This design was run with modified .lib files in place of the original ASAP7 PDK's. Gate delays, capacitances and power were changed (see the excerpt below), so these are not the results of the original ASAP7. The PDK's .lef, .gds and wire RC files are unchanged.

## config.mk

```make
export PLATFORM = asap7
export DESIGN_NAME = rotator_ctrl
export DESIGN_NICKNAME = d
export VERILOG_FILES = /design/src/rtl/rotator_ctrl.sv
export SDC_FILE = /design/constraint.sdc
export NUM_CORES = 1
export LEC_CHECK = 0
export ABC_AREA = 1
export BC_NLDM_LIB_FILES = /design/modified/asap7sc7p5t_AO_RVT_FF_nldm_211120.lib /design/modified/asap7sc7p5t_INVBUF_RVT_FF_nldm_220122.lib /design/modified/asap7sc7p5t_OA_RVT_FF_nldm_211120.lib /design/modified/asap7sc7p5t_SIMPLE_RVT_FF_nldm_211120.lib /design/modified/asap7sc7p5t_SEQ_RVT_FF_nldm_220123.lib
export BUFFER_PORTS_ARGS = -buffer_cell BUFx4_ASAP7_75t_R
export CAP_MARGIN = 20
export CORE_MARGIN = 1
export CORE_UTILIZATION = 31
export CORNER = BC
export CTS_CLUSTER_SIZE = 12
export DETAILED_ROUTE_END_ITERATION = 6
export PLACE_DENSITY_LB_ADDON = 0.3
export REMOVE_ABC_BUFFERS = 1
export SLEW_MARGIN = 20
export SYNTH_ARGS = -nofsm -noshare
export SYNTH_HDL_FRONTEND = slang
export SYNTH_SLANG_ARGS = --single-unit
```

## constraint.sdc

```tcl
# times in ps, capacitances in fF
create_clock -name clk -period 485 [get_ports clk]
set_input_delay 72.75 -clock clk [delete_from_list [all_inputs] [get_ports clk]]
set_output_delay 72.75 -clock clk [all_outputs]
set_load 2 [all_outputs]
```

## src/rtl/rotator_ctrl.sv

```systemverilog
// rotator_ctrl: sequencer for one SDF stage's interleaved re/im twiddle rotator
//   clk        clock
//   rst        asynchronous active-high reset
//   in_valid   data word at rotator din this cycle; words alternate re, im
//   in_sof     with in_valid on a re word: first pair of the frame (index 0)
//   sw         rotator select, high on the accepted im-word cycle
//   twiddle    registered {cos,sin}, signed Q1.7 each
//   out_valid  rotator dout valid this cycle
//   out_im     with out_valid: 0 = real result, 1 = imaginary result
//   out_last   with out_valid & out_im: imaginary result of pair N-1
//   err        one-cycle pulse per aborted pair
package fft_pkg;
    typedef struct packed {
        logic signed [7:0] cos_q;
        logic signed [7:0] sin_q;
    } twiddle_t;
endpackage

module rotator_ctrl #(
    parameter int N_LOG2 = 6,
    parameter int STAGE  = 0
) (
    input  logic             clk,
    input  logic             rst,
    input  logic             in_valid,
    input  logic             in_sof,
    output logic             sw,
    output fft_pkg::twiddle_t twiddle,
    output logic             out_valid,
    output logic             out_im,
    output logic             out_last,
    output logic             err
);
    localparam int N = 1 << N_LOG2;
    localparam int L = N >> STAGE;
    localparam logic [N_LOG2-1:0] LMASK = N_LOG2'(L - 1);
    localparam logic [N_LOG2-1:0] HALF  = N_LOG2'(L / 2);
    localparam fft_pkg::twiddle_t UNITY = 16'h7F00;

    // Rounded, saturated W_N^m; evaluated only at elaboration
    function automatic fft_pkg::twiddle_t calc(input int m);
        real a, c, s;
        int ci, si;
        a = 2.0 * 3.141592653589793 * m / N;
        c = 127.0 * $cos(a);
        s = -127.0 * $sin(a);
        ci = c >= 0.0 ? $rtoi(c + 0.5) : -$rtoi(0.5 - c);
        si = s >= 0.0 ? $rtoi(s + 0.5) : -$rtoi(0.5 - s);
        ci = ci > 127 ? 127 : (ci < -127 ? -127 : ci);
        si = si > 127 ? 127 : (si < -127 ? -127 : si);
        return {8'(ci), 8'(si)};
    endfunction

    fft_pkg::twiddle_t tab [N/2];
    for (genvar g = 0; g < N/2; g++) begin : g_tab
        localparam fft_pkg::twiddle_t TW = calc(g);
        assign tab[g] = TW;
    end

    typedef enum logic {RE, IM} phase_t;
    phase_t phase, phase_n;
    logic [N_LOG2-1:0] k, k_n, idx, idx_n, j;
    logic [N_LOG2-2:0] m;
    logic load, sw_d, last_d;
    fft_pkg::twiddle_t tw_n;

    always_comb begin
        phase_n = phase;
        k_n     = k;
        idx_n   = idx;
        load    = 1'b0;
        sw      = 1'b0;
        if (phase == RE) begin
            if (in_valid) begin
                phase_n = IM;
                idx_n   = in_sof ? '0 : k;
                load    = 1'b1;
            end
        end else if (in_valid && in_sof) begin
            // im slot carries a new frame's re word: restart the pair at index 0
            idx_n = '0;
            load  = 1'b1;
        end else if (in_valid) begin
            sw      = 1'b1;
            k_n     = idx + 1'b1;
            phase_n = RE;
        end else begin
            phase_n = RE;
        end
    end

    // Lower half of each block is unity; upper half steps through the table
    assign j    = idx_n & LMASK;
    assign m    = (N_LOG2-1)'((j - HALF) << STAGE);
    assign tw_n = (j < HALF) ? UNITY : tab[m];

    always_ff @(posedge clk or posedge rst) begin
        if (rst) begin
            phase   <= RE;
            k       <= '0;
            idx     <= '0;
            twiddle <= UNITY;
            sw_d    <= 1'b0;
            last_d  <= 1'b0;
            err     <= 1'b0;
        end else begin
            phase  <= phase_n;
            k      <= k_n;
            idx    <= idx_n;
            if (load) twiddle <= tw_n;
            sw_d   <= sw;
            last_d <= sw && (idx == '1);
            err    <= (phase == IM) && (!in_valid || in_sof);
        end
    end

    assign out_valid = sw | sw_d;
    assign out_im    = sw_d;
    assign out_last  = sw_d & last_d;
endmodule

```

## asap7_excerpts/config.mk

```make
# Excerpt of asap7/config.mk
# The design's config.mk overrides what is set with ?=.
export DONT_USE_CELLS          = *x1p*_ASAP7* *xp*_ASAP7*
export DONT_USE_CELLS          += SDF* ICG*
export IO_PLACER_H             ?= M4
export IO_PLACER_V             ?= M5
export PLACE_DENSITY ?= 0.60
export MIN_ROUTING_LAYER       ?= M2
export MIN_CLK_ROUTING_LAYER   ?= M4
export MAX_ROUTING_LAYER       ?= M7
```

## asap7_excerpts/tech.lef

```lef
# Excerpt of asap7/lef/asap7_tech_1x_201209.lef
LAYER M2
  TYPE ROUTING ;
  DIRECTION HORIZONTAL ;
  WIDTH 0.018 ;
  PITCH 0.045 0.036 ;
END M2
LAYER M3
  TYPE ROUTING ;
  DIRECTION VERTICAL ;
  PITCH 0.036 ;
  WIDTH 0.018 ;
END M3
LAYER M4
  TYPE ROUTING ;
  DIRECTION HORIZONTAL ;
  PITCH 0.048 ;
  WIDTH 0.024 ;
END M4
LAYER M5
  TYPE ROUTING ;
  DIRECTION VERTICAL ;
  PITCH 0.048 ;
  WIDTH 0.024 ;
END M5
LAYER M6
  TYPE ROUTING ;
  DIRECTION HORIZONTAL ;
  PITCH 0.064 ;
  WIDTH 0.032 ;
END M6
LAYER M7
  TYPE ROUTING ;
  DIRECTION VERTICAL ;
  PITCH 0.064 ;
  WIDTH 0.032 ;
  TYPE ROUTING ;
  DIRECTION VERTICAL ;
END M7
# Excerpt of asap7/lef/asap7sc7p5t_28_R_1x_220121a.lef
SITE asap7sc7p5t
  CLASS CORE ;
  SIZE 0.054 BY 0.270 ;
END asap7sc7p5t
```

## asap7_excerpts/setRC.tcl

```tcl
# Excerpt of asap7/setRC.tcl
# Resistance in kohm and capacitance in fF, per um of wire. Final timing uses extracted values instead.
set_layer_rc -layer M2 -resistance 4.62311E-02 -capacitance 1.84542E-01
set_layer_rc -layer M3 -resistance 3.63251E-02 -capacitance 1.53955E-01
set_layer_rc -layer M4 -resistance 2.03083E-02 -capacitance 1.89434E-01
set_layer_rc -layer M5 -resistance 1.93005E-02 -capacitance 1.71593E-01
set_layer_rc -layer M6 -resistance 1.18619E-02 -capacitance 1.76146E-01
set_layer_rc -layer M7 -resistance 1.25311E-02 -capacitance 1.47030E-01
set_wire_rc -signal -resistance 3.23151E-02 -capacitance 1.73323E-01
set_wire_rc -clock -resistance 5.13971E-02 -capacitance 1.44549E-01
```

## asap7_excerpts/modified/cells.lib

```liberty
/* modified .lib: these are not the original PDK's values */
/* An excerpt, not the whole library; the values are the modified ones that the flow read. Cells:
   for some kinds of gate, the type with the most instances after synthesis of run 1. It also covers
   part of the worst setup path after layout of run 1. Delay tables are given for some arcs of that
   path, cut to the rows and columns near its slews and loads. The other tables are samples, cut to
   their first index points. All files have the units and conditions of the first. Everything else
   is left out. */
/* /design/modified/asap7sc7p5t_AO_RVT_FF_nldm_211120.lib (modified) */
library (asap7sc7p5t_AO_RVT_FF_nldm_211120) {
  delay_model : table_lookup;
  capacitive_load_unit (1,ff);
  leakage_power_unit : "1pW";
  time_unit : "1ps";
  voltage_unit : "1V";
  nom_voltage : 0.77;
  lu_table_template (delay_template_7x7_x1) {
    variable_1 : input_net_transition;
    variable_2 : total_output_net_capacitance;
  }
  cell (AO21x1_ASAP7_75t_R) {
    area : 0.08748;
    leakage_power () {
      value : 51.6695;
    }
    pin (Y) {
      direction : output;
      function : "(A1 * A2) + (B)";
      timing () {
        related_pin : "A1";
        timing_sense : positive_unate;
        timing_type : combinational;
        cell_rise (delay_template_7x7_x1) {
          index_1 ("5, 10");
          index_2 ("0.72, 1.44, 2.88");
          values ( \
            "23.5035, 27.8394, 35.6056", \
            "25.177, 29.52, 37.2759" \
          );
        }
      }
    }
    pin (A1) {
      direction : input;
      capacitance : 0.607608;
    }
    pin (A2) {
      direction : input;
      capacitance : 0.62149;
    }
    pin (B) {
      direction : input;
      capacitance : 0.621774;
    }
  }
}
/* /design/modified/asap7sc7p5t_INVBUF_RVT_FF_nldm_220122.lib (modified) */
library (asap7sc7p5t_INVBUF_RVT_FF_nldm_211120) {
  lu_table_template (delay_template_7x7_x1) {
    variable_1 : input_net_transition;
    variable_2 : total_output_net_capacitance;
  }
  cell (BUFx4_ASAP7_75t_R) {
    area : 0.10206;
    pin (Y) {
      direction : output;
      function : "A";
      timing () {
        related_pin : "A";
        timing_sense : positive_unate;
        timing_type : combinational;
        cell_fall (delay_template_7x7_x1) {
          index_1 ("5, 10, 20, 40");
          index_2 ("2.88, 5.76");
          values ( \
            "29.5578, 33.5593", \
            "31.9065, 35.9814", \
            "37.3179, 41.3689", \
            "47.0101, 51.1454" \
          );
        }
      }
    }
    pin (A) {
      direction : input;
      capacitance : 0.651802;
    }
  }
  cell (BUFx6f_ASAP7_75t_R) {
    area : 0.1458;
    leakage_power () {
      value : 174.823;
    }
    pin (Y) {
      direction : output;
      function : "A";
    }
    pin (A) {
      direction : input;
      capacitance : 1.49314;
    }
  }
  cell (INVx1_ASAP7_75t_R) {
    area : 0.04374;
    leakage_power () {
      value : 29.0284;
    }
    pin (Y) {
      direction : output;
      function : "!A";
      timing () {
        related_pin : "A";
        timing_sense : negative_unate;
        timing_type : combinational;
        cell_rise (delay_template_7x7_x1) {
          index_1 ("80, 160");
          index_2 ("1.44, 2.88");
          values ( \
            "25.9877, 36.0763", \
            "35.3816, 48.8234" \
          );
        }
      }
    }
    pin (A) {
      direction : input;
      capacitance : 0.854645;
    }
  }
}
/* /design/modified/asap7sc7p5t_OA_RVT_FF_nldm_211120.lib (modified) */
library (asap7sc7p5t_OA_RVT_FF_nldm_211120) {
  lu_table_template (delay_template_7x7_x1) {
    variable_1 : input_net_transition;
    variable_2 : total_output_net_capacitance;
  }
  cell (OAI21x1_ASAP7_75t_R) {
    area : 0.11664;
    leakage_power () {
      value : 50.366;
    }
    pin (Y) {
      direction : output;
      function : "(!A1 * !A2) + (!B)";
      timing () {
        related_pin : "A1";
        timing_sense : negative_unate;
        timing_type : combinational;
        cell_rise (delay_template_7x7_x1) {
          index_1 ("5, 10");
          index_2 ("0.72, 1.44");
          values ( \
            "10.75, 13.4515", \
            "12.8726, 15.5317" \
          );
        }
      }
    }
    pin (A1) {
      direction : input;
      capacitance : 1.07811;
    }
    pin (A2) {
      direction : input;
      capacitance : 0.93866;
    }
    pin (B) {
      direction : input;
      capacitance : 1.19963;
    }
  }
}
/* /design/modified/asap7sc7p5t_SIMPLE_RVT_FF_nldm_211120.lib (modified) */
library (asap7sc7p5t_SIMPLE_RVT_FF_nldm_250407) {
  lu_table_template (delay_template_7x7) {
    variable_1 : input_net_transition;
    variable_2 : total_output_net_capacitance;
  }
  power_lut_template (power_template_7x7) {
    variable_1 : input_transition_time;
    variable_2 : total_output_net_capacitance;
  }
  cell (AND3x1_ASAP7_75t_R) {
    area : 0.08748;
    cell_leakage_power : 55.4548;
    leakage_power () {
      value : 55.4548;
    }
    pin (Y) {
      direction : output;
      function : "(A * B * C)";
      timing () {
        related_pin : "A";
        timing_sense : positive_unate;
        timing_type : combinational;
        cell_rise (delay_template_7x7) {
          index_1 ("5, 10, 20");
          index_2 ("0.72, 1.44, 2.88");
          values ( \
            "31.1067, 36.1624, 44.7952", \
            "33.5866, 38.6141, 47.2336", \
            "38.5024, 43.5563, 52.2029" \
          );
        }
      }
    }
    pin (A) {
      direction : input;
      capacitance : 0.646789;
    }
    pin (B) {
      direction : input;
      capacitance : 0.606323;
    }
    pin (C) {
      direction : input;
      capacitance : 0.638963;
    }
  }
  cell (NAND2x1_ASAP7_75t_R) {
    area : 0.08748;
    cell_leakage_power : 60.6089;
    leakage_power () {
      value : 60.6089;
    }
    pin (Y) {
      direction : output;
      function : "(!A) + (!B)";
      timing () {
        related_pin : "B";
        timing_sense : negative_unate;
        timing_type : combinational;
        cell_fall (delay_template_7x7) {
          index_1 ("40, 80, 160");
          index_2 ("0.72, 1.44, 2.88");
          values ( \
            "10.1857, 13.874, 19.6513", \
            "11.8564, 16.6214, 24.3701", \
            "12.7508, 19.1675, 29.3948" \
          );
        }
      }
      internal_power () {
        related_pin : "B";
        rise_power (power_template_7x7) {
          index_1 ("5, 10");
          index_2 ("0.72, 1.44, 2.88");
          values ( \
            "0.297841, 0.325636, 0.351069", \
            "0.271648, 0.295764, 0.323814" \
          );
        }
      }
    }
    pin (A) {
      direction : input;
      capacitance : 0.960292;
    }
    pin (B) {
      direction : input;
      capacitance : 0.961689;
    }
  }
  cell (NOR2x1_ASAP7_75t_R) {
    area : 0.08748;
    cell_leakage_power : 22.9365;
    leakage_power () {
      value : 22.9365;
    }
    pin (Y) {
      direction : output;
      function : "(!A * !B)";
      timing () {
        related_pin : "A";
        timing_sense : negative_unate;
        timing_type : combinational;
        cell_fall (delay_template_7x7) {
          index_1 ("40, 80");
          index_2 ("11.52, 23.04, 46.08");
          values ( \
            "47.5363, 76.6912, 134.853", \
            "60.9518, 90.835, 149.026" \
          );
        }
      }
      internal_power () {
        related_pin : "B";
        rise_power (power_template_7x7) {
          index_1 ("5, 10");
          index_2 ("0.72, 1.44, 2.88");
          values ( \
            "0.477877, 0.488921, 0.497803", \
            "0.465598, 0.474757, 0.486827" \
          );
        }
      }
    }
    pin (A) {
      direction : input;
      capacitance : 1.31822;
    }
    pin (B) {
      direction : input;
      capacitance : 1.33607;
    }
  }
  cell (OR4x1_ASAP7_75t_R) {
    area : 0.10206;
    cell_leakage_power : 58.0466;
    leakage_power () {
      value : 58.0466;
    }
    pin (Y) {
      direction : output;
      function : "(A) + (B) + (C) + (D)";
      timing () {
        related_pin : "A";
        timing_sense : positive_unate;
        timing_type : combinational;
        cell_rise (delay_template_7x7) {
          index_1 ("5, 10");
          index_2 ("0.72, 1.44");
          values ( \
            "13.7947, 16.6429", \
            "15.7657, 18.6173" \
          );
        }
      }
    }
    pin (A) {
      direction : input;
      capacitance : 0.794885;
    }
    pin (B) {
      direction : input;
      capacitance : 0.74251;
    }
    pin (C) {
      direction : input;
      capacitance : 0.740924;
    }
    pin (D) {
      direction : input;
      capacitance : 0.762836;
    }
  }
  cell (TIEHIx1_ASAP7_75t_R) {
    area : 0.04374;
    cell_leakage_power : 0.553501;
    leakage_power () {
      value : 0.553501;
    }
    pin (H) {
      direction : output;
      function : "1";
    }
  }
  cell (XOR2x2_ASAP7_75t_R) {
    area : 0.16038;
    cell_leakage_power : 66.2424;
    leakage_power () {
      value : 66.2424;
    }
    pin (Y) {
      direction : output;
      function : "(A * !B) + (!A * B)";
      timing () {
        related_pin : "A";
        timing_sense : non_unate;
        timing_type : combinational;
        cell_rise (delay_template_7x7) {
          index_1 ("5, 10");
          index_2 ("1.44, 2.88, 5.76");
          values ( \
            "24.8792, 27.6636, 32.4035", \
            "26.4595, 29.2484, 33.9873" \
          );
        }
      }
    }
    pin (A) {
      direction : input;
      capacitance : 1.23482;
    }
    pin (B) {
      direction : input;
      capacitance : 1.34136;
    }
  }
}
/* /design/modified/asap7sc7p5t_SEQ_RVT_FF_nldm_220123.lib (modified) */
library (asap7sc7p5t_SEQ_RVT_FF_nldm_220123) {
  lu_table_template (delay_template_7x7) {
    variable_1 : input_net_transition;
    variable_2 : total_output_net_capacitance;
  }
  power_lut_template (passive_power_template_7x1) {
    variable_1 : input_transition_time;
  }
  cell (DFFASRHQNx1_ASAP7_75t_R) {
    area : 0.37908;
    leakage_power () {
      value : 110.589;
    }
    pin (QN) {
      direction : output;
      function : "IQN";
      timing () {
        related_pin : "CLK";
        timing_sense : non_unate;
        timing_type : rising_edge;
        cell_rise (delay_template_7x7) {
          index_1 ("20, 40");
          index_2 ("2.88, 5.76");
          values ( \
            "77.3279, 92.1368", \
            "83.3382, 98.146" \
          );
        }
      }
    }
    pin (CLK) {
      direction : input;
      capacitance : 0.503152;
      internal_power () {
        when : "(!D * !RESETN * !SETN * !QN)";
        rise_power (passive_power_template_7x1) {
          index_1 ("5, 10");
          values ( \
            "0.4014, 0.395592" \
          );
        }
      }
    }
    pin (D) {
      direction : input;
      capacitance : 0.623429;
    }
    pin (RESETN) {
      direction : input;
      capacitance : 0.802909;
    }
    pin (SETN) {
      direction : input;
      capacitance : 1.16446;
    }
    ff (IQN,IQNN) {
      clear : "!SETN";
      clocked_on : "CLK";
      next_state : "!D";
      preset : "!RESETN";
    }
  }
}
```

Results with the modified .lib:
== The excerpt's cells in the synthesized netlist of run 1 ==
Cells by type
  NAND2x1: number 74, area of all instances 6.474 um^2
  INVx1: number 44, area of all instances 1.925 um^2
  NOR2x1: number 41, area of all instances 3.587 um^2
  DFFASRHQNx1: number 32, area of all instances 12.131 um^2
  OAI21x1: number 28, area of all instances 3.266 um^2
  AO21x1: number 9, area of all instances 0.787 um^2
  XOR2x2: number 3, area of all instances 0.481 um^2
  BUFx6f: number 3, area of all instances 0.437 um^2
  AND3x1: number 3, area of all instances 0.262 um^2
  OR4x1: number 1, area of all instances 0.102 um^2
  TIEHIx1: number 1, area of all instances 0.044 um^2
  other types (15): number 50, area of all instances 6.401 um^2
  all cells: number 289, area of all instances 35.896 um^2

== Cell delays on the worst setup path of the routed design of run 1 ==
Extracted parasitics: loads include the wires, and delays are computed at the effective capacitance, not at the whole load.
Launch
  kind: reg2out
  launch clock arrival: 66.5 ps
Arcs
  DFFASRHQNx1: pins CLK->QN, edges rise->rise, input wire delay 0.0 ps, slew at the input 22.9 ps, fanout 4, output load 5.36 fF, arc delay 90.4 ps
  NOR2x1: pins A->Y, edges rise->fall, input wire delay 1.0 ps, slew at the input 65.6 ps, fanout 14, output load 13.83 fF, arc delay 60.5 ps
  INVx1: pins A->Y, edges fall->rise, input wire delay 3.7 ps, slew at the input 92.6 ps, fanout 3, output load 2.45 fF, arc delay 34.9 ps
  NAND2x1: pins B->Y, edges rise->fall, input wire delay 0.1 ps, slew at the input 43.5 ps, fanout 1, output load 0.71 fF, arc delay 10.2 ps
  BUFx4: pins A->Y, edges fall->fall, input wire delay 0.1 ps, slew at the input 14.0 ps, fanout 1, output load 2.10 fF, arc delay 32.9 ps
End of the path
  arrival: 300.6 ps
  required time: 412.2 ps
  setup slack: 111.7 ps

Results with the modified .lib:
==> results of run 1 <==
==> worst paths after layout <==
kind / from / end / slack (ps)
max reg2reg: phase$_DFF_PP0_ / twiddle[8]$_DFFE_PP1P_ / 119
max: phase$_DFF_PP0_ / out_valid / 112
max in group asynchronous: rst / k[0]$_DFFE_PP0P_ / 334
min reg2reg: twiddle[15]$_DFFE_PP0P_ / twiddle[15]$_DFFE_PP0P_ / 62
min: rst / twiddle[5]$_DFFE_PP0P_ / 46
min in group clk: twiddle[15]$_DFFE_PP0P_ / twiddle[15]$_DFFE_PP0P_ / 62
==> layout make-up <==
class	instances	area [µm²]	area share [%]
clock buffer	8	0.831	1.98
tie	32	1.40	3.33
timing repair buffer	26	2.62	6.24
inverter	53	2.51	5.96
sequential	32	12.1	28.8
multi-input combinational	196	20.3	48.2
tap	78	2.27	5.41
==> where the power goes <==
part	internal, mW	switching (mW)	leakage [nW]	total [mW]
logic	0.0242	0.0480	13.0	0.0722
clock network	0.0280	0.0336	0.415	0.0616
registers	0.0898	0.00531	2.00	0.0951
==> through the flow <==
stage          utilization, %  area [µm²]
2_1_floorplan               -        36.3
3_3_place_gp             36.6        41.2
4_1_cts                  37.3        42.0
3_5_place_dp             36.6        41.2
5_1_grt                  37.3        42.0
6_report                 37.3        42.0
==> cells in the mapped netlist, drive strengths merged, types with 2 or more instances <==
master / n / area share [%]
NAND2: 84 / 22
INV: 53 / 7.0
NOR2: 45 / 12
DFFASRHQN: 32 / 34
OAI21: 28 / 9.1
AO21: 9 / 2.2
NAND3: 8 / 3.6
BUF: 7 / 2.6
NOR3: 5 / 2.2
OAI22: 4 / 1.6
AND2: 3 / 0.89
AND3: 3 / 0.73
XOR2: 3 / 1.3
OA21: 2 / 0.57
==> per-layer routing <==
layer | vias up | part of all wire, %
M1 | 953 | -
M3 | 54 | 50
M2 | 1254 | 43
M7 | - | 0
M5 | 0 | 3.6
M6 | 0 | 0
M4 | 23 | 3.3
==> critical path, cell delays in order (launching register included) <==
cell and delay [ps]:
DFFASRHQNx1 90, NOR2x1 60, INVx1 35, NAND2x1 10, BUFx4 33
==> flip-flops by register name, summed over array words and instances, names as in the netlist <==
| register | cells |
|---|---|
| phase | 1 |
| last_d | 1 |
| twiddle | 16 |
| out_im | 1 |
| k | 6 |
| idx | 6 |
| err | 1 |
==> cells by family after synthesis <==
logic type      Yosys count  share of synthesized area, %
compound gates           43                          13.5
xor+xnor                  3                          1.34
buf+inv                  60                          9.59
flops                    32                          33.8
other cells               1                         0.122
simple gates            150                          41.7
==> flow_summary.json, run 1 <==
{
  "status": "completed",
  "skew_ps": 2.83,
  "power_density_mw_per_mm2": 5440,
  "p_leak_nw": 15.4,
  "synthDistinctLibCells": 26,
  "rsz0062_at_grt": "no",
  "die_w_um": 12.8,
  "dpl_worst_slack_ps": 117,
  "track_usage_pct": 4.84,
  "postCtsHoldBufs": 0,
  "gr-usage-m2_pct": 11.1,
  "wl_m2_um": 257,
  "tightest_slew_ps": 179,
  "wl_m3_um": 302,
  "wl_per_cell_um": 1.42,
  "routabilityCongestion": 0.550,
  "hold_viol": 0,
  "maxCapViolCount": 0,
  "top_usage_layer": "M2",
  "ant_nets": 0,
  "final_common_cell": "NAND2x1",
  "grt_pass1_wl_mm": 1.03,
  "synthFlopType": "DFFASRHQNx1",
  "postCtsSetupBuffers": 0,
  "synthCells": 289,
  "post-route-min-period_ps": 373,
  "syn-cell-area_um2": 35.9,
  "synth.avg_cell_area_um2": 0.124,
  "path_clk_slew_ps": 23,
  "n_antenna_cell": 0,
  "cts_sinks": 32,
  "async_flop_share_pct": 100,
  "root_buffer": "BUFx4",
  "required_ps": 412,
  "port_buffers": 24,
  "slew_headroom_pct": 44.2,
  "setup_ws_ps": 112,
  "die_area_um2": 163,
  "power_uw": 229,
  "layout.nets": 350,
  "critical_path_class": "flop to output port",
  "max_freq_mhz": 2680,
  "area_growth_pct": 17.1,
  "timing.final.crit_share_pct": 77.0,
  "peakVddDrop_mv": 1.81,
  "drc": 0,
  "cp-end-kind": "output port",
  "dp_hpwl_um": 493,
  "r2r_cells": 9,
  "crit_path_max_fanout": 14,
  "fin_hold_ws_ps": 46.3,
  "cp-start-kind": "flop",
  "core-area_um2": 113,
  "hold_class": "input pin to asynchronous set/reset pin",
  "grt_max_degree": 22,
  "dp_cells": 417,
  "grt-ovfl-total": 0,
  "cts_buffers": 5,
  "vias": 2284,
  "insertion_delay_ps": 67,
  "via_per_inst": 5.37,
  "worstPathArrival_ps": 301,
  "ys_seq_area_share_pct": 33.8,
  "drt_first_iter_violations": 50,
  "fp.dieH_um": 12.8,
  "fin_cells": 425,
  "routed_wl_um": 603,
  "ios": 25,
  "grt_util_m4_pct": 1.02,
  "wl_m4_um": 20,
  "grt_pass1_vias": 2179,
  "start_util_pct": 31.9,
  "layout_common_cells": "NAND2x1, INVx1, NOR2x1, DFFASRHQNx1, TIEHIx1",
  "grtUsagem3_pct": 9.55,
  "setup_viol": 0,
  "dr.pass1.iters": 4,
  "ctsResizeCount": 0,
  "tns_ps": 0,
  "rows": 39,
  "cts_htree_levels": 2,
  "finalMaxSlewViolations": 0,
  "cts_tree": "built",
  "ctsLongestPathBuffers": 2,
  "n_fill_cell": 600,
  "drive_gt1_share_pct": 18.7,
  "ys_warn_count": 1,
  "synth_seq_cells": 32
}
(Power assumes the default switching activity.)
==> run 2, diff against run 1 <==
- clock period: 485 -> 300 ps (I/O delays scaled with it)
Results with the modified .lib:
==> run 2 against run 1 <==
The flow now finishes with violations (negative setup slack). Count of clock-buffer cells in the layout is the same. Sequential power grew 61%. Total power is 73% higher. Worst hold slack got worse by 36 ps. Sequential share of layout area decreased by 4.1 points. Final cell count up 15%. Design area up 17%. Non-clock buffer count rose by 64. Critical path type is now flop to flop.
==> flow_summary.json, run 2 (synthesis gave the netlist of run 1 again) <==
{
  "die_w_um": 12.8,
  "r2r_slack_ps": -16,
  "finalMaxSlewViolations": 0,
  "cp_common_cell": "NOR2x1",
  "setup_viol": 15,
  "cp-start-kind": "flop",
  "required_ps": 351,
  "postCtsHoldBufs": 0,
  "timing.final.crit_share_pct": 105,
  "start_util_pct": 31.9,
  "path_clk_slew_ps": 24,
  "worstPathArrival_ps": 367,
  "p_leak_nw": 21.8,
  "die_area_um2": 163,
  "r2r_cells": 10,
  "critical_path.top_delay_family": "simple AND/OR/NAND/NOR gates",
  "grt_pass1_wl_mm": 1.15,
  "port_buffers": 24,
  "cp-end-kind": "flop",
  "tns_ps": -149,
  "n_fill_cell": 590,
  "ant_nets": 0,
  "ios": 25,
  "violations": "negative setup slack",
  "root_buffer": "BUFx4",
  "routabilityCongestion": 0.561,
  "dr.pass1.iters": 4,
  "track_usage_pct": 5.39,
  "layout.nets": 414,
  "power_density_mw_per_mm2": 8080,
  "crit_path_max_fanout": 7,
  "cts_tree": "built",
  "post-route-min-period_ps": 316,
  "drive_gt1_share_pct": 34.5,
  "grt_max_degree": 18,
  "via_per_inst": 5.20,
  "wl_m3_um": 346,
  "slowest_stage": "DFFASRHQNx1",
  "grt_pass1_vias": 2484,
  "peakVddDrop_mv": 2.78,
  "insertion_delay_ps": 67,
  "rows": 39,
  "power_uw": 396,
  "critical_path_class": "flop to flop",
  "slew_headroom_pct": 54.5,
  "setup_ws_ps": -15.5,
  "r2r_start": "phase$_DFF_PP0_",
  "cpPeakStageDelay_ps": 92,
  "status": "finished, violations left",
  "seq_area_um2": 12.1,
  "rsz0062_at_grt": "yes",
  "wl_per_cell_um": 1.38,
  "dp_hpwl_um": 549,
  "drc": 0,
  "core-area_um2": 113,
  "routed_wl_um": 674,
  "cts_buffers": 5,
  "cts_sinks": 32,
  "fin_hold_ws_ps": 9.97,
  "max_freq_mhz": 3170,
  "vias": 2542,
  "path_cells": "INVx2 > OAI21x1 > NAND2x2 > BUFx6f > OAI21x1 > NOR3x1 > NOR2x1 > NOR2x1 > NOR2x1 > NOR2x1",
  "r2r_end": "twiddle[4]$_DFFE_PP0P_",
  "largest_reg_flops": 16,
  "hold_viol": 0,
  "maxCapViolCount": 0,
  "area_growth_pct": 36.5,
  "wl_m2_um": 273,
  "regMostFlops": "twiddle",
  "cp.buffers_inverters": 2,
  "grt-ovfl-total": 0,
  "skew_ps": 3.38,
  "n_antenna_cell": 0,
  "wl_m4_um": 29,
  "tightest_slew_ps": 146,
  "ctsLongestPathBuffers": 2,
  "fp.dieH_um": 12.8,
  "hold_class": "input pin to asynchronous set/reset pin",
  "drt_first_iter_violations": 23,
  "layout_common_cells": "NAND2x1, BUFx3, INVx1, NOR2x1",
  "cts_htree_levels": 2,
  "final_common_cell": "NAND2x1",
  "dpl_worst_slack_ps": -26.5,
  "reg_top3": "twiddle x16, idx x6, k x6",
  "multi_input_area_um2": 20.8
}
==> run 2: layout make-up <==
| type | instances | share of cell area [%] |
|---|---|---|
| Sequential cell | 32 | 24.8 |
| Multi-Input combinational cell | 196 | 42.5 |
| Tie cell | 32 | 2.86 |
| Timing Repair Buffer | 90 | 18.2 |
| Inverter | 53 | 5.39 |
| Tap cell | 78 | 4.64 |
| Clock buffer | 8 | 1.70 |
==> run 2: worst max path at each step <==
stage | endpoint | cells after the start | start | slack [ps]
after global routing | twiddle[9]$_DFFE_PP1P_ | 10 | phase$_DFF_PP0_ | -26
after CTS | twiddle[9]$_DFFE_PP1P_ | 10 | phase$_DFF_PP0_ | -18
after global placement | twiddle[9]$_DFFE_PP1P_ | 10 | phase$_DFF_PP0_ | -22
after floorplan | twiddle[2]$_DFFE_PP0P_ | 10 | phase$_DFF_PP0_ | -88
final | twiddle[4]$_DFFE_PP0P_ | 10 | phase$_DFF_PP0_ | -16
after detailed placement | twiddle[9]$_DFFE_PP1P_ | 10 | phase$_DFF_PP0_ | -27
==> run 2: metrics by stage <==
step | util (%) | std cells | instance area, µm²
CTS | 42.5 | 479 | 47.8
finish | 43.5 | 489 | 49.0
global route | 43.5 | 489 | 49.0
floorplan | - | 313 | 36.3
global placement | 40.7 | 465 | 45.8
detailed placement | 40.7 | 465 | 45.8
==> run 2: report_power, final <==
group | internal (mW) | total (mW) | switching [mW]
logic | 0.0545 | 0.142 | 0.0880
registers | 0.145 | 0.153 | 0.00758
clock network | 0.0453 | 0.101 | 0.0553
total | 0.245 | 0.396 | 0.151
==> run 2: what timing repair did <==
action / 4_1_cts / 5_1_grt
setup buffers: 6 / 10
setup endpoints to repair: 18 / 17
gates resized for setup: 21 / 9
pin swaps: 13 / 26
==> run 2: routing by layer <==
metal	vias up	track usage, %	part of all wire, %
M1	1081	-	-
M5	0	2.11	3.6
M4	21	1.02	4.3
M2	1376	12.3	41
M6	0	0	0
M3	64	10.9	51
M7	-	0	0
==> run 3, diff against run 2 <==
- SETUP_SLACK_MARGIN: unset -> 2.0
Results with the modified .lib:
==> run 3 against run 2 <==
The run still ends with negative setup slack unresolved. Count of clock-buffer cells in the layout unchanged. Largest cell class unchanged. Clock power hardly changed. Wire length is 1.3% higher.
==> flow_summary.json, run 3 (synthesis gave the netlist of run 1 again) <==
{
  "final_common_cell": "NAND2x1",
  "critPathLaunch": "phase$_DFF_PP0_",
  "routed_wl_um": 683,
  "r2r_start": "phase$_DFF_PP0_",
  "core-area_um2": 113,
  "path_clk_slew_ps": 24,
  "fp.dieH_um": 12.8,
  "tightest_slew_ps": 145,
  "placed_area_um2": 45.8,
  "dpl_worst_slack_ps": -26.5,
  "final_cell_area_um2": 49.3,
  "die_area_um2": 163,
  "post-route-min-period_ps": 316,
  "area_growth_pct": 37.4,
  "setup_viol": 15,
  "p_leak_nw": 22.1,
  "vias": 2602,
  "critical_path_class": "flop to flop",
  "ios": 25,
  "drc": 0,
  "grt_pass1_wl_mm": 1.16,
  "r2r_cells": 10,
  "cts_htree_levels": 2,
  "grt-ovfl-total": 0,
  "fin_hold_ws_ps": 9.57,
  "seq_area_um2": 12.1,
  "layout.nets": 417,
  "via_per_inst": 5.29,
  "cts_tree": "built",
  "fin_util_pct": 43.8,
  "root_buffer": "BUFx4",
  "insertion_delay_ps": 67,
  "die_w_um": 12.8,
  "dr.pass1.iters": 2,
  "skew_ps": 3.61,
  "setup_ws_ps": -16.3,
  "track_usage_pct": 5.41,
  "layout_common_cells": "NAND2x1, BUFx3, INVx1, NOR2x1",
  "maxCapViolCount": 0,
  "r2r_end": "twiddle[4]$_DFFE_PP0P_",
  "cts_buffers": 5,
  "power_density_mw_per_mm2": 8050,
  "port_buffers": 24,
  "grt_pass1_vias": 2508,
  "hold_viol": 0,
  "wl_per_cell_um": 1.39,
  "slew_headroom_pct": 54.6,
  "max_freq_mhz": 3160,
  "status": "finished, violations left",
  "cp-start-kind": "flop",
  "cp-end-kind": "flop",
  "timing.final.crit_share_pct": 105,
  "violations": "negative setup slack",
  "setup.worst_path.end": "twiddle[4]$_DFFE_PP0P_",
  "rows": 39,
  "n_antenna_cell": 0,
  "r2r_slack_ps": -16,
  "largest_reg_flops": 16,
  "crit_path_max_fanout": 7,
  "required_ps": 352,
  "peakVddDrop_mv": 2.80,
  "cts_sinks": 32,
  "worstPathArrival_ps": 368,
  "ant_nets": 0,
  "multi_input_area_um2": 20.9,
  "tns_ps": -148,
  "reg_top3": "twiddle x16, idx x6, k x6",
  "regMostFlops": "twiddle",
  "hold_class": "input pin to asynchronous set/reset pin",
  "routabilityCongestion": 0.561,
  "ctsLongestPathBuffers": 2,
  "rsz0062_at_grt": "yes",
  "start_util_pct": 31.9,
  "drive_gt1_share_pct": 35.3,
  "finalMaxSlewViolations": 0,
  "n_fill_cell": 589,
  "grt_max_degree": 18,
  "dp_hpwl_um": 549,
  "drt_first_iter_violations": 16
}
-- run 3: changes by cell type in the layout (fill, tap and decap cells not counted), sizes merged --
cell and change:
BUF +3
-- run 3: stage by stage --
step	instances	total power, mW
4_1_cts	480	0.399
2_1_floorplan	313	0.255
3_5_place_dp	465	0.291
6_report	492	0.397
3_3_place_gp	465	0.291
5_1_grt	492	0.413
-- run 3: worst max-delay path: stages, from the launching register on --
cell         delay (ps)
DFFASRHQNx1          91
INVx2                33
OAI21x1              23
NAND2x2              26
BUFx6f               31
OAI21x1              23
NOR3x1               23
NOR2x1               16
NOR2x1               12
NOR2x1               11
NOR2x1                9
-- run 3: cell type report --
cell class                      count  share of cell area, %
Inverter                           53                   5.35
Sequential cell                    32                   24.6
Tap cell                           78                   4.61
Tie cell                           32                   2.84
Timing Repair Buffer               93                   18.6
Clock buffer                        8                   1.68
Multi-Input combinational cell    196                   42.3
-- run 3: worst min-delay path by stage --
stage,startpoint,end
after CTS,rst,twiddle[1]$_DFFE_PP0P_
after global placement,twiddle[15]$_DFFE_PP0P_,twiddle[15]$_DFFE_PP0P_
after global routing,rst,twiddle[3]$_DFFE_PP0P_
after detailed placement,twiddle[15]$_DFFE_PP0P_,twiddle[15]$_DFFE_PP0P_
final,rst,twiddle[6]$_DFFE_PP0P_
after floorplan,k[4]$_DFFE_PP0P_,k[4]$_DFFE_PP0P_
-- run 3: layer usage --
| metal | track usage, % | up-vias | routed length [µm] |
|---|---|---|---|
| M4 | 1.02 | 22 | 33 |
| M1 | - | 1087 | - |
| M3 | 11.0 | 73 | 353 |
| M5 | 2.11 | 0 | 24 |
| M2 | 12.3 | 1420 | 272 |
| M7 | 0 | - | 0 |
| M6 | 0 | 0 | 0 |
-- run 3: repair_timing --
| item | in CTS | in global routing |
|---|---|---|
| hold buffers | 0 | 0 |
| setup buffers | 7 | 12 |
| hold endpoints to repair | 0 | 0 |
| gates resized for setup | 21 | 10 |
| pin swaps | 14 | 28 |
| endpoints found under the setup margin | 18 | 17 |
-- run 3: report_power, final --
part	switching [mW]	internal (mW)	leakage [nW]
sequential	0.00756	0.145	2.00
combinational	0.0885	0.0549	19.6
clock	0.0555	0.0453	0.415
